File: config.mk
export PLATFORM = asap7
export DESIGN_NAME = dll_cmd_issue
export DESIGN_NICKNAME = d
export VERILOG_FILES = /design/src/rtl/dll_cmd_issue.sv
export SDC_FILE = /design/constraint.sdc
export NUM_CORES = 1
export LEC_CHECK = 0
export BUFFER_PORTS_ARGS = -buffer_cell BUFx4_ASAP7_75t_R
export CAP_MARGIN = 20
export CORE_ASPECT_RATIO = 0.9
export CORE_MARGIN = 1.5
export CORE_UTILIZATION = 47
export CORNER = BC
export DETAILED_ROUTE_END_ITERATION = 8
export PLACE_DENSITY_LB_ADDON = 0.1
export REMOVE_ABC_BUFFERS = 1
export SETUP_SLACK_MARGIN = 30.0
export SYNTH_ARGS = -nofsm -noshare
export SYNTH_HDL_FRONTEND = slang
export SYNTH_SLANG_ARGS = --single-unit
File: constraint.sdc
# times in ps, capacitances in fF
create_clock -name clk -period 220 [get_ports clk]
set_clock_uncertainty 20 [all_clocks]
set_input_delay 33 -clock clk [delete_from_list [all_inputs] [get_ports clk]]
set_output_delay 33 -clock clk [all_outputs]
set_load 10 [all_outputs]
File: src/rtl/dll_cmd_issue.sv
// dll_cmd_issue: command front-end for the doubly linked list.
// Checks each command against the list status flags. Legal commands go out as
// single-cycle cmd_pass strobes and illegal ones are answered with an error.
// Every accepted command gets exactly one response, in acceptance order.
// A small response FIFO with a registered head entry holds the responses.
// The block also sequences the clear-all operation with the list.
module dll_cmd_issue #(
    parameter int RSP_DEPTH = 2,
    parameter int OP_W      = 2,
    parameter int ID_W      = 2,
    parameter int DATA_W    = 8,
    parameter int OP_PUSH_B = 1,
    parameter int N_LISTS   = 1 << ID_W
) (
    input  logic              clk,
    input  logic              rst,
    input  logic              in_vld,
    output logic              in_rdy,
    input  logic [OP_W-1:0]   in_op,
    input  logic [ID_W-1:0]   in_id,
    input  logic [DATA_W-1:0] in_data,
    output logic              rsp_vld,
    input  logic              rsp_rdy,
    output logic [DATA_W-1:0] rsp_data,
    output logic              rsp_err,
    input  logic              clear_req,
    output logic              clear_ack,
    output logic              cmd_pass,
    output logic [OP_W-1:0]   cmd_op,
    output logic [ID_W-1:0]   cmd_id,
    output logic [DATA_W-1:0] cmd_push_data,
    input  logic [DATA_W-1:0] cmd_pop_data,
    input  logic              cmd_pop_data_vld_r,
    output logic              clear,
    input  logic              full_r,
    input  logic [N_LISTS-1:0] nempty_r,
    input  logic              busy_r
);

    localparam int CNT_W = $clog2(RSP_DEPTH + 1);
    localparam int SUM_W = CNT_W + 1;
    localparam int BUF_D = RSP_DEPTH - 1;

    typedef enum logic [1:0] {
        ST_RUN   = 2'd0,
        ST_DRAIN = 2'd1,
        ST_CLR   = 2'd2,
        ST_WAITB = 2'd3
    } state_t;

    // Each FIFO entry is {err, data}.
    state_t              state_q, state_d;
    logic                gap_q, gap_d;
    logic                inflight_q, inflight_d;
    logic                clear_q, clear_d;
    logic                clear_ack_q, clear_ack_d;
    logic                head_vld_q, head_vld_d;
    logic [DATA_W:0]     head_ent_q, head_ent_d;
    logic [DATA_W:0]     buf_q [BUF_D];
    logic [DATA_W:0]     buf_d [BUF_D];
    logic [CNT_W-1:0]    buf_cnt_q, buf_cnt_d;

    logic [SUM_W-1:0]    used_s;
    logic                in_rdy_s;
    logic                acc_s;
    logic                is_push_s;
    logic                reject_s;
    logic                pass_s;
    logic                pop_ret_s;
    logic                enq_s;
    logic [DATA_W:0]     enq_ent_s;
    logic                deq_s;
    logic                buf_pop_s;
    logic                enq_to_buf_s;
    logic [CNT_W-1:0]    wr_idx_s;

    // Acceptance, legality check and response source selection.
    always_comb begin
        used_s    = SUM_W'(head_vld_q) + SUM_W'(buf_cnt_q) + SUM_W'(inflight_q);
        in_rdy_s  = !rst && (state_q == ST_RUN) && !busy_r && !gap_q &&
                    (used_s < SUM_W'(RSP_DEPTH)) && !clear_req;
        acc_s     = in_vld && in_rdy_s;
        is_push_s = in_op[OP_PUSH_B];
        if (is_push_s) begin
            reject_s = acc_s && full_r;
        end else begin
            reject_s = acc_s && !nempty_r[in_id];
        end
        pass_s    = acc_s && !reject_s;
        // Pop data is only honoured while a pop is really outstanding.
        pop_ret_s = cmd_pop_data_vld_r && inflight_q;
        enq_s     = (acc_s && (reject_s || is_push_s)) || pop_ret_s;
        if (pop_ret_s) begin
            enq_ent_s = {1'b0, cmd_pop_data};
        end else begin
            enq_ent_s = {reject_s, {DATA_W{1'b0}}};
        end
        gap_d = pass_s;
        if (pass_s && !is_push_s) begin
            inflight_d = 1'b1;
        end else if (pop_ret_s) begin
            inflight_d = 1'b0;
        end else begin
            inflight_d = inflight_q;
        end
    end

    // Response FIFO: refill the registered head first, overflow into the buffer.
    always_comb begin
        head_vld_d   = head_vld_q;
        head_ent_d   = head_ent_q;
        buf_d        = buf_q;
        buf_pop_s    = 1'b0;
        enq_to_buf_s = 1'b0;
        deq_s        = head_vld_q && rsp_rdy;
        if (!head_vld_q || deq_s) begin
            if (buf_cnt_q != '0) begin
                head_vld_d   = 1'b1;
                head_ent_d   = buf_q[0];
                buf_pop_s    = 1'b1;
                enq_to_buf_s = enq_s;
            end else if (enq_s) begin
                head_vld_d = 1'b1;
                head_ent_d = enq_ent_s;
            end else begin
                head_vld_d = 1'b0;
            end
        end else begin
            enq_to_buf_s = enq_s;
        end
        if (buf_pop_s) begin
            for (int i = 0; i < BUF_D - 1; i++) begin
                buf_d[i] = buf_q[i + 1];
            end
        end else begin
            buf_d = buf_q;
        end
        wr_idx_s = buf_cnt_q - CNT_W'(buf_pop_s);
        for (int i = 0; i < BUF_D; i++) begin
            buf_d[i] = (enq_to_buf_s && (wr_idx_s == CNT_W'(i))) ? enq_ent_s : buf_d[i];
        end
        buf_cnt_d = buf_cnt_q - CNT_W'(buf_pop_s) + CNT_W'(enq_to_buf_s);
    end

    // Clear sequencing FSM: drain outstanding work, strobe clear, wait for idle.
    always_comb begin
        state_d     = state_q;
        clear_ack_d = 1'b0;
        case (state_q)
            ST_RUN: begin
                if (clear_req) begin
                    state_d = ST_DRAIN;
                end else begin
                    state_d = ST_RUN;
                end
            end
            ST_DRAIN: begin
                if (!inflight_q && !gap_q && !busy_r) begin
                    state_d = ST_CLR;
                end else begin
                    state_d = ST_DRAIN;
                end
            end
            ST_CLR: begin
                state_d = ST_WAITB;
            end
            ST_WAITB: begin
                if (!busy_r) begin
                    state_d     = ST_RUN;
                    clear_ack_d = 1'b1;
                end else begin
                    state_d = ST_WAITB;
                end
            end
            default: begin
                state_d = ST_RUN;
            end
        endcase
        clear_d = (state_d == ST_CLR);
    end

    // State, FIFO and control registers.
    always_ff @(posedge clk or posedge rst) begin
        if (rst) begin
            state_q     <= ST_RUN;
            gap_q       <= 1'b0;
            inflight_q  <= 1'b0;
            clear_q     <= 1'b0;
            clear_ack_q <= 1'b0;
            head_vld_q  <= 1'b0;
            head_ent_q  <= '0;
            buf_cnt_q   <= '0;
            for (int i = 0; i < BUF_D; i++) begin
                buf_q[i] <= '0;
            end
        end else begin
            state_q     <= state_d;
            gap_q       <= gap_d;
            inflight_q  <= inflight_d;
            clear_q     <= clear_d;
            clear_ack_q <= clear_ack_d;
            head_vld_q  <= head_vld_d;
            head_ent_q  <= head_ent_d;
            buf_cnt_q   <= buf_cnt_d;
            buf_q       <= buf_d;
        end
    end

    assign in_rdy        = in_rdy_s;
    assign cmd_pass      = pass_s;
    assign cmd_op        = in_op;
    assign cmd_id        = in_id;
    assign cmd_push_data = in_data;
    assign rsp_vld       = head_vld_q;
    assign rsp_err       = head_ent_q[DATA_W];
    assign rsp_data      = head_ent_q[DATA_W-1:0];
    assign clear         = clear_q;
    assign clear_ack     = clear_ack_q;

endmodule

# Yosys cells after proc, flatten, opt, wreduce, memory -nomap -nowiden

Cells that the tools add are included.

Register bits after elaboration: 27

Equal/unequal tests: 4
$lt $le $gt $ge: 2
Muxes and demuxes: 20
Add/subtract/negate cells: 4
Reductions and logical operators: 34

Operators by type and width:

| operator             | count |
|---|---|
| $mux W9              | 3 |
| $logic_and A1 B1 Y1  | 16 |
| $mux W1              | 13 |
| $logic_not A1 Y1     | 9 |
| $pmux W2 S4          | 1 |
| $eq A2 B2 Y1 const B | 3 |
| $reduce_bool A2 Y1   | 3 |
| $logic_not A2 Y1     | 2 |
| $mux W2              | 2 |
| $add A1 B2 Y3        | 1 |
| $add A3 B1 Y3        | 1 |
| $logic_or A1 B1 Y1   | 3 |
| $lt A2 B3 Y1 const B | 1 |
| $lt A3 B2 Y1 const B | 1 |
| $add A2 B1 Y2        | 1 |
| $bmux W1 S2          | 1 |
| $eq A2 B1 Y1 const B | 1 |
| $reduce_and A2 Y1    | 1 |
| $sub A2 B1 Y2        | 1 |

# Longest topological paths before layout

Gate-level depths: netlist of the first run.

Depth after elaboration: 15
Mapped depth: 7
Gate-level depth less buffers: 6

# Worst setup path before layout of the first run

Ideal clock, no wire load.

Path kind: input to register
Start: input port rst
End: register head_ent_q[8]
Arrival time: 186.7 ps
Library setup time: 14.7 ps
Cell stages on the path: 7
Buffers on the path: 1
Slack: -1.4 ps
Data required time: 185.3 ps
Cells stage by stage: INVx2 > AND4x2 > AND3x4 > AO21x1 > BUFx6f > AO21x1 > OA21x2

Word-level cells in the longest chain between the ends: 14
Elaborated cells between the ends (all ways): 18
Classes of those cells: mux: 4; reduce/logical: 14

Ends and longest elaborated chain:

| what                                   | RTL line | RTL |
|---|---|---|
| from (decl)                            | 16       | `input logic rst,` |
| $logic_not A1 Y1 (no source line) *    | --       |  |
| $logic_and A1 B1 Y1 * (4 in series)    | 80       | `in_rdy_s = !rst && (state_q == ST_RUN) && !busy_r && !gap_q &&` |
| $logic_and A1 B1 Y1 *                  | 81       | `(used_s < SUM_W'(RSP_DEPTH)) && !clear_req;` |
| $logic_and A1 B1 Y1 *                  | 82       | `acc_s = in_vld && in_rdy_s;` |
| $logic_and A1 B1 Y1 (on tied branches) | 87, 85   |  |
| $mux W1                                | 84       | `if (is_push_s) begin` |
| $logic_or A1 B1 Y1                     | 92       | `enq_s = (acc_s && (reject_s \|\| is_push_s)) \|\| pop_ret_s;` |
| $logic_and A1 B1 Y1                    | 92       |  |
| $logic_or A1 B1 Y1                     | 92       |  |
| $reduce_bool A2 Y1 (no source line)    | --       |  |
| $reduce_and A2 Y1 (no source line)     | --       |  |
| to (signal assigned)                   | 203      | `head_ent_q <= head_ent_d;` |
| to (decl)                              | 58       | `logic [DATA_W:0] head_ent_q, head_ent_d;` |

Every way passes the cells marked *; elsewhere a longest branch is shown, timed or not. The select of a mux whose other input is x is not followed.
A chain may end at the register's enable or synchronous reset.

# Worst setup path after layout of the first run

Start: register head_vld_q (netlist: rsp_vld)
End: output port cmd_pass

Word-level cells in the longest chain between the ends: 10
Elaborated cells between the ends (all ways): 11
Classes of those cells: add/sub: 2; order compare: 1; mux: 1; reduce/logical: 7

Ends and longest elaborated chain:

| what                                   | RTL line | RTL |
|---|---|---|
| from (decl)                            | 57       | `logic head_vld_q, head_vld_d;` |
| from (signal assigned)                 | 202      | `head_vld_q <= head_vld_d;` |
| $add A1 B2 Y3 *                        | 79       | `used_s = SUM_W'(head_vld_q) + SUM_W'(buf_cnt_q) + SUM_W'(inflight_q);` |
| $add A3 B1 Y3 *                        | 79       |  |
| $lt A3 B2 Y1 *                         | 81       |  |
| $logic_and A1 B1 Y1 *                  | 80       |  |
| $logic_and A1 B1 Y1 *                  | 81       |  |
| $logic_and A1 B1 Y1 *                  | 82       |  |
| $logic_and A1 B1 Y1 (on tied branches) | 87, 85   |  |
| $mux W1                                | 84       |  |
| $logic_not A1 Y1                       | 89       | `pass_s = acc_s && !reject_s;` |
| $logic_and A1 B1 Y1 *                  | 89       |  |
| to (decl)                              | 28       | `output logic cmd_pass,` |

Every way passes the cells marked *; elsewhere a longest branch is shown, timed or not.

==> reports/qor.yml, run 1 <==
floorplan:
  dieArea_um2: 101.5
  rows: 24
  ios: 58
  initial_utilization_pct: 49.06
  core_area_um2: 47.94
  die_h_um: 9.710
  die_w_um: 10.46
grt:
  grt_overflow_total: 0
  grt_pass1_vias: 1689
  grt_max_degree: 28
  grt.total_usage_pct: 5.849
  grt_pass1_wl_um: 787
clock_tree:
  clk_path_buf_depth: 2
  cts_sinks: 27
  root_buffer: "BUFx2"
  cts_tree: "built"
  numCtsBuffers: 3
  clk_transition_reported_paths_ps: 33
  htree_num_levels: 1
  worstSkewPairLatency_ps: 38
power_and_ir_drop:
  p_sw_share_pct: 42.64
  vdd_drop_max_v: 0.006046
  p_per_area_nw_per_um2: 21690
  sequentialPowerShare_pct: 35.3
  combPwrFrac_pct: 49.7
  p_switching_mw: 0.3002
  p_total_mw: 0.7040
  p_clk_share_pct: 14.9
  total_leakage_power_nw: 19.29
  p_int_mw: 0.4038
timing:
  finalSetupViolCount: 22
  maxSlewHeadroom_pct: 81.23
  period_minus_slack_ps: 237.4
  worst_pin_slew_ps: 60.07
  hold_slack_ps: 3.030
  tns_ps: -206.1
  setup_slack_ps: -17.37
  slew_violations: 0
  fin_crit_sh_pct: 107.9
  grt_setup_unrepaired: "true"
  clock.fmax_ghz: 4.213
  hold_viol: 0
place:
  dpl.hpwl_um: 371.2
  portBuffers: 39
  globalplace.congestion: 0.5233
  dp.cells: 292
synth:
  syn_avg_cell_area_um2: 0.1264
  syn_inst: 186
  synth_seq_cells: 27
  synthesis.area_um2: 23.52
  synth_top_area_share_pct: 43.52
  seq_area_frac_synth_pct: 43.52
  synth.distinct_cells: 29
  synth_warnings: 1
  yosys.area.top_type: "DFFASRHQNx1"
  synthTopCellsByArea: "DFFASRHQNx1 (44%), AO21x1 (8.9%), INVx1 (6.9%)"
job:
  drv_cap: 0
worst_setup_path:
  critPathMaxStageDelay_ps: 50
  cp_max_fo: 3
  critPathTopFamily: "simple AND/OR/NAND/NOR gates"
  slowest_stage: "DFFASRHQNx1"
  worstSetupPathType: "reg2out"
  cp.required_ps: 167
  cp.arrival_ps: 184
  path_cells: "AO21x1, AND4x2, AND3x4, AND2x4, BUFx12f"
  start_kind: "register"
  endpoint_kind: "output port"
  path_buf_inv: 1
layout:
  final_core_util_pct: 67.70
  layout.cells.non_filler: 318
  nNetsFinal: 303
  antennaDiodeCount: 0
  regArea_um2: 10.24
  area_delta_synth_final_pct: 38.00
  multi_input_area_um2: 10.42
  fillers: 267
  drive_above_1_share_pct: 38.89
detailed_routing:
  drc: 0
  drt-total-wl_um: 495
  ant_nets: 0
  vias: 1855
  dr.first_iter.drc_count: 35
  dr.pass1.iters: 4
  routedWlPerCell_um: 1.557
  vias_per_cell: 5.833
status:
  status: "complete, but fails checks"
  violations: "negative setup slack"
hold_path:
  holdCritPathClass: "in2reg"
[state kept, by name, summed over array words and instances (netlist names)]
| name | cells |
|---|---|
| buf_cnt_q | 2 |
| buf_q | 9 |
| clear | 1 |
| clear_ack | 1 |
| gap_q | 1 |
| head_ent_q | 9 |
| inflight_q | 1 |
| rsp_vld | 1 |
| state_q | 2 |
[synthesized netlist by cell type (all sizes together)]
library cell and instances:
NOR2 5, NAND2 3, XNOR2 1, OAI21 2, AOI22 1, OR3 2
OR4 1, BUF 19, AO32 1, OA211 2, NAND3 1, AND2 10
TIEHI 1, AOI211 1, INV 38, OAI22 2, AO21 26, OR2 3
AND4 10, AOI21 8, DFFASRHQN 27, OA21 3, AND3 19
[placed cells by master (no fill, tap or decap), types with 2 or more instances in the layout]
master,n
OA21x2,4
OAI21x1,2
OR3x1,2
OR2x2,3
BUFx4,36
INVx1,36
BUFx3,15
NAND2x2,3
NOR2x1,5
AND4x1,9
AND3x1,18
AOI21x1,8
OA211x2,2
OAI22x1,2
AO21x1,23
BUFx6f,6
AND2x2,9
DFFASRHQNx1,27
BUFx2,16
TIEHIx1,27
AO21x2,3
INVx2,2
[worst paths after layout]
| path | startpoint | end | slack, ps | cells after the start |
|---|---|---|---|---|
| worst min-delay path | cmd_pop_data_vld_r | inflight_q | 3 | 4 |
| worst max register to register | rsp_vld | head_ent_q[3] | -14 | 9 |
| worst min register to register | head_ent_q[1] | head_ent_q[1] | 20 | 1 |
| min in group asynchronous | rst | buf_cnt_q[0] | 10 | 4 |
| max in group asynchronous | rst | buf_q[0] | 152 | 4 |
| worst max-delay path | rsp_vld | cmd_pass | -17 | 5 |
[tightest hold or removal path, cell delays in order]
cell,delay (ps)
BUFx2,10
BUFx4,16
BUFx2,13
OAI22x1,5
[routing by layer]
metal | routed length, µm | up-vias | part of all wire, % | GRT usage, %
M5 | 27 | 8 | 5.5 | 2.042
M6 | 3 | 0 | 0.61 | 0.5070
M1 | - | 741 | - | -
M2 | 187 | 944 | 38 | 13.40
M3 | 226 | 121 | 46 | 10.79
M4 | 50 | 41 | 10 | 2.128
M7 | 0 | - | 0 | 0
[metrics by stage]
step	worst slack [ps]	area, µm²
floorplan	-22.39	23.20
global placement	3.585	29.68
detailed placement	3.474	29.68
CTS	-16.85	32.24
global route	-21.85	32.46
finish	-17.37	32.46
[area by class of cell]
class	instances	share of cell area [%]
multi-input combinational	103	32.12
sequential	27	31.54
timing repair buffer	71	21.79
inverter	38	5.211
tap	48	4.313
tie	27	3.639
clock buffer	4	1.393
[power groups by stage]
stage	clock [mW]	combinational [mW]	sequential, mW
floorplan	0	0.230	0.251
global placement	0	0.340	0.254
detailed placement	0	0.342	0.255
CTS	0.107	0.352	0.250
global route	0.110	0.363	0.253
finish	0.105	0.350	0.249
[cells by family after synthesis]
kind of cell / share of synthesized area [%]
buffers and inverters: 13.33
AND/OR/NAND/NOR: 22.13
AO/OA/AOI/OAI: 20.15
flip-flops: 43.52
XOR/XNOR: 0.6820
other: 0.1860
[repair_timing]
| action | CTS | global route |
|---|---|---|
| pin swaps | 13 | 8 |
| hold endpoints to repair | 31 | 0 |
| cloned | 2 | 0 |
| setup endpoints to repair | 23 | 24 |
| resized for setup | 10 | 3 |
| setup buffers | 6 | 1 |
| hold buffers | 13 | 0 |
Note: power is estimated with default switching activity, not from simulation.
==> inputs of run 2 (changes only) <==
--- a/config.mk
+++ b/config.mk
@@ -11,10 +11,12 @@
 export CORE_MARGIN = 1.5
 export CORE_UTILIZATION = 47
 export CORNER = BC
+export CTS_CLUSTER_SIZE = 25
 export DETAILED_ROUTE_END_ITERATION = 8
 export PLACE_DENSITY_LB_ADDON = 0.1
 export REMOVE_ABC_BUFFERS = 1
 export SETUP_SLACK_MARGIN = 30.0
+export SKIP_CTS_REPAIR_TIMING = 1
 export SYNTH_ARGS = -nofsm -noshare
 export SYNTH_HDL_FRONTEND = slang
 export SYNTH_SLANG_ARGS = --single-unit
==> run 2 against run 1 <==
The flow still finishes with violations (negative setup slack). Sequential power about the same. Power is essentially flat. Cell area is 0.36% higher. Wire length fell by 0.40%. Clock-buffer cell count is the same. Register-to-register slack improved by 14 ps. Fmax down 1.5%. Sequential share of layout area fell by 0.11 points. Clock power about the same. Critical path type unchanged. Critical endpoint unchanged.
==> reports/qor.yml, run 2 (synthesized netlist as in run 1, its figures left out) <==
floorplan:
  die_h_um: 9.710
  dieArea_um2: 101.5
  ios: 58
  die_w_um: 10.46
  core_area_um2: 47.94
  rows: 24
  initial_utilization_pct: 49.06
layout:
  layout.cells.non_filler: 318
  nNetsFinal: 303
  final_common_cell: "BUFx4"
  antennaDiodeCount: 0
  area_delta_synth_final_pct: 38.50
  layout_common_cells: "BUFx4 (36), INVx1 (35), DFFASRHQNx1 (27), TIEHIx1 (27), AO21x1 (24)"
  drive_above_1_share_pct: 38.89
  final_core_util_pct: 67.94
  reg.largest.list: "buf_q x9, head_ent_q x9"
place:
  dpl.hpwl_um: 371.2
  pre_cts_slack_ps: 3.474
  dp.cells: 292
  globalplace.congestion: 0.5233
  portBuffers: 39
clock_tree:
  htree_num_levels: 1
  cts_sinks: 27
  clk_transition_reported_paths_ps: 34
  numCtsBuffers: 3
  worstSkewPairLatency_ps: 39
  root_buffer: "BUFx2"
  clk_path_buf_depth: 2
  cts_tree: "built"
worst_setup_path:
  cp.required_ps: 167
  slowest_stage: "DFFASRHQNx1"
  cp_max_fo: 4
  start_kind: "register"
  worstSetupPathType: "reg2out"
  endpoint_kind: "output port"
  critPathMaxStageDelay_ps: 54
  path_cells: "AO21x1, AND4x2, AND3x4, AND2x4, BUFx12f"
  cp.arrival_ps: 188
grt:
  busiest_layer: "M2"
  grt_overflow_total: 0
  grt_max_degree: 28
  grtUsagem3_pct: 10.10
  use_m2_pct: 12.18
  grt_pass1_vias: 1642
  grt_pass1_wl_um: 742
  grt.total_usage_pct: 5.477
  m4_usage_pct: 2.207
power_and_ir_drop:
  p_clk_share_pct: 15.0
  p_per_area_nw_per_um2: 21620
  total_leakage_power_nw: 19.60
  p_sw_share_pct: 42.75
  vdd_drop_max_v: 0.006062
  p_int_mw: 0.4030
  p_total_mw: 0.7041
  combPwrFrac_pct: 49.6
  p_switching_mw: 0.3010
  sequentialPowerShare_pct: 35.4
status:
  violations: "negative setup slack"
  status: "complete, but fails checks"
timing:
  clock.fmax_ghz: 4.151
  finalSetupViolCount: 2
  period_minus_slack_ps: 240.9
  setup_slack_ps: -20.90
  grt_setup_unrepaired: "true"
  maxSlewHeadroom_pct: 80.95
  hold_viol: 0
  slew_violations: 0
  worst_pin_slew_ps: 60.95
  hold_slack_ps: 3.850
  fin_crit_sh_pct: 109.5
detailed_routing:
  ant_nets: 0
  routedWlPerCell_um: 1.550
  drc: 0
  drt-total-wl_um: 493
  dr.first_iter.drc_count: 50
  vias: 1892
  vias_per_cell: 5.950
  dr.pass1.iters: 2
hold_path:
  holdCritPathClass: "in2reg"
job:
  drv_cap: 0
-- run 2: final cells by class --
type / count / area (µm²)
Tap cell: 48 / 1.400
Timing Repair Buffer: 71 / 7.042
Multi-Input combinational cell: 103 / 10.53
Sequential cell: 27 / 10.24
Fill cell: 268 / 15.37
Inverter: 38 / 1.735
Clock buffer: 4 / 0.4520
Tie cell: 27 / 1.181
-- run 2: power groups by stage --
stage / sequential, mW / combinational, mW / clock (mW)
CTS: 0.250 / 0.342 / 0.107
finish: 0.249 / 0.349 / 0.106
global placement: 0.254 / 0.340 / 0
detailed placement: 0.255 / 0.342 / 0
floorplan: 0.251 / 0.230 / 0
global route: 0.253 / 0.362 / 0.110
-- run 2: worst paths after layout --
check	start	to	slack (ps)	cells past startpoint
max	inflight_q	cmd_pass	-21	5
min	rsp_rdy	rsp_vld	4	4
max reg2reg	buf_cnt_q[0]	head_ent_q[3]	0.7	9
min reg2reg	head_ent_q[1]	head_ent_q[1]	20	1
max in group asynchronous	rst	buf_q[0]	151	4
min in group asynchronous	rst	state_q[1]	10	4
-- run 2: per-stage QoR --
stage / cell area, µm² / TNS [ps]
floorplan: 23.20 / -187.6
global placement: 29.68 / 0
detailed placement: 29.68 / 0
CTS: 30.14 / -59.81
global route: 32.57 / -78.40
finish: 32.57 / -40.12
-- run 2: per-layer routing --
layer / up-vias / wire length (µm)
M4: 40 / 46
M7: - / 0
M6: 0 / 3
M3: 119 / 229
M1: 741 / -
M5: 8 / 26
M2: 984 / 187
-- run 2: worst max-delay path: cells and delay by family (launching register included) --
| family | cells | cell delay [ps] |
|---|---|---|
| compound gates | 1 | 15 |
| buf+inv | 1 | 14 |
| simple gates | 3 | 64 |
| flops | 1 | 54 |
==> inputs of run 3 (changes only) <==
--- a/config.mk
+++ b/config.mk
@@ -9,7 +9,7 @@
 export CAP_MARGIN = 20
 export CORE_ASPECT_RATIO = 0.9
 export CORE_MARGIN = 1.5
-export CORE_UTILIZATION = 47
+export CORE_UTILIZATION = 50
 export CORNER = BC
 export CTS_CLUSTER_SIZE = 25
 export DETAILED_ROUTE_END_ITERATION = 8
==> constraint.sdc (replaced) <==
# times in ps, capacitances in fF
create_clock -name clk -period 230 [get_ports clk]
set_clock_uncertainty 20 [all_clocks]
set_input_delay 34.5 -clock clk [delete_from_list [all_inputs] [get_ports clk]]
set_output_delay 34.5 -clock clk [all_outputs]
set_load 10 [all_outputs]
==> run 3 against run 2 <==
The run still ends with negative setup slack unresolved. First-iteration DRC count is 22% lower. Critical path depth stayed put. Clock-buffer cell count stayed put. Setup slack better by 4.8 ps. Die area is 4.2% lower. Cell area is 3.0% lower. Core utilization is 2.9 points higher. Register-to-register slack worse by 6 ps. Non-clock buffer count is 4 lower. Clock power is 4% lower. Wire length is 0.61% lower. Critical path type unchanged. Critical endpoint unchanged. Largest power group unchanged.
==> reports/qor.yml, run 3 (synthesized netlist as in run 1, its figures left out) <==
status:
  status: "complete, but fails checks"
  violations: "negative setup slack"
layout:
  nNetsFinal: 298
  layout.cells.non_filler: 311
  reg.largest.list: "buf_q x9, head_ent_q x9"
  antennaDiodeCount: 0
  drive_above_1_share_pct: 37.36
  area_delta_synth_final_pct: 34.41
  fillers: 256
  final_common_cell: "INVx1"
  regArea_um2: 10.24
  layout_common_cells: "INVx1 (37), BUFx4 (36), DFFASRHQNx1 (27), TIEHIx1 (27), AO21x1 (23)"
  fin_area_um2: 31.61
  multi_input_area_um2: 10.32
clock_tree:
  cts_tree: "built"
  clk_path_buf_depth: 2
  htree_num_levels: 1
  numCtsBuffers: 3
  clk_transition_reported_paths_ps: 33
  worstSkewPairLatency_ps: 38
  root_buffer: "BUFx2"
  cts_sinks: 27
power_and_ir_drop:
  total_leakage_power_nw: 18.29
  combPwrFrac_pct: 48.5
  p_switching_mw: 0.2872
  vdd_drop_max_v: 0.007224
  p_clk_share_pct: 15.4
  p_int_mw: 0.3781
  sequentialPowerShare_pct: 36.1
  p_total_mw: 0.6653
  p_per_area_nw_per_um2: 21050
  p_sw_share_pct: 43.17
grt:
  grt_pass1_wl_um: 779
  grt.total_usage_pct: 6.170
  grt_pass1_vias: 1734
  grt_max_degree: 28
  grt_overflow_total: 0
timing:
  worst_pin_slew_ps: 59.69
  tns_ps: -38.75
  finalSetupViolCount: 11
  hold_slack_ps: 5.129
  grt_setup_unrepaired: "true"
  setup_slack_ps: -16.06
  fin_crit_sh_pct: 107.0
  hold_viol: 0
  period_minus_slack_ps: 246.1
  maxSlewHeadroom_pct: 81.35
  clock.fmax_ghz: 4.064
  slew_violations: 0
place:
  portBuffers: 39
  placed_area_um2: 29.04
  dpl.hpwl_um: 385.8
  globalplace.congestion: 0.5220
  dp.cells: 284
detailed_routing:
  vias: 1874
  routedWlPerCell_um: 1.576
  m3WireLength_um: 246
  dr.first_iter.drc_count: 39
  drt-total-wl_um: 490
  ant_nets: 0
  route.m4.wl_um: 41
  dr.pass1.iters: 2
  routedLengthm2_um: 170
  vias_per_cell: 6.026
  drc: 0
floorplan:
  rows: 23
  initial_utilization_pct: 52.73
  die_h_um: 9.506
  ios: 58
  dieArea_um2: 97.24
  die_w_um: 10.23
  core_area_um2: 44.60
worst_setup_path:
  endpoint_kind: "output port"
  cp.arrival_ps: 192
  cp_max_fo: 4
  start_kind: "register"
  worstSetupPathType: "reg2out"
  cp.required_ps: 176
hold_path:
  holdCritPathClass: "in2reg"
job:
  drv_cap: 0
[run 3: cell types whose count changed in the layout (fill, tap and decap cells not counted)]
cell / previous run / this run
AND2x2: 7 / 9
AND2x4: 3 / 1
AO21x1: 24 / 23
AO21x2: 2 / 3
BUFx12f: 1 / 0
BUFx3: 15 / 14
BUFx6f: 5 / 3
INVx1: 35 / 37
INVx2: 2 / 1
INVx4: 1 / 0
OA21x2: 4 / 3
[run 3: metrics by stage]
| stage | utilization, % | worst slack (ps) |
|---|---|---|
| detailed placement | 65.12 | -6.044 |
| finish | 70.87 | -16.06 |
| global placement | 65.12 | -3.450 |
| global route | 70.87 | -20.58 |
| CTS | 66.13 | -32.90 |
| floorplan | - | -12.39 |
[run 3: critical path, cell delays in order (launching register included)]
cell	delay (ps)
DFFASRHQNx1	54
AO21x1	16
AND4x2	30
AND3x4	22
AND2x4	14
BUFx6f	15
[run 3: final cells by class]
| class | instances | area share [%] |
|---|---|---|
| clock buffer | 4 | 1.430 |
| inverter | 38 | 5.304 |
| multi-input combinational | 102 | 32.66 |
| sequential | 27 | 32.38 |
| tap | 46 | 4.244 |
| tie | 27 | 3.736 |
| timing repair buffer | 67 | 20.25 |
[run 3: path summary, 6_finish.rpt]
check                                   start       endpoint  slack [ps]  cells after the start
setup / recovery                      rsp_vld       cmd_pass         -16                      5
hold / removal             cmd_pop_data_vld_r     inflight_q           5                      4
setup reg to reg                      rsp_vld  head_ent_q[8]          -6                      8
hold reg to reg                 head_ent_q[6]  head_ent_q[6]          20                      1
max in group asynchronous                 rst       buf_q[6]         160                      4
min in group asynchronous                 rst      clear_ack          12                      4
[run 3: power by group through the flow]
stage          Sequential [mW]  Clock (mW)  Combinational [mW]
2_1_floorplan            0.240           0               0.220
3_3_place_gp             0.245           0               0.313
3_5_place_dp             0.246           0               0.316
4_1_cts                  0.241       0.102               0.316
5_1_grt                  0.243       0.108               0.333
6_report                 0.240       0.102               0.323
[run 3: per-layer routing]
metal  vias to the layer above  share of wire, %  global-route usage [%]
M7                           -                 0                       0
M6                           0              0.61                  0.5337
M5                           8               5.7                   2.412
M4                          43               8.4                   1.538
M3                          99                50                   12.29
M2                         995                35                   13.52
M1                         729                 -                       -
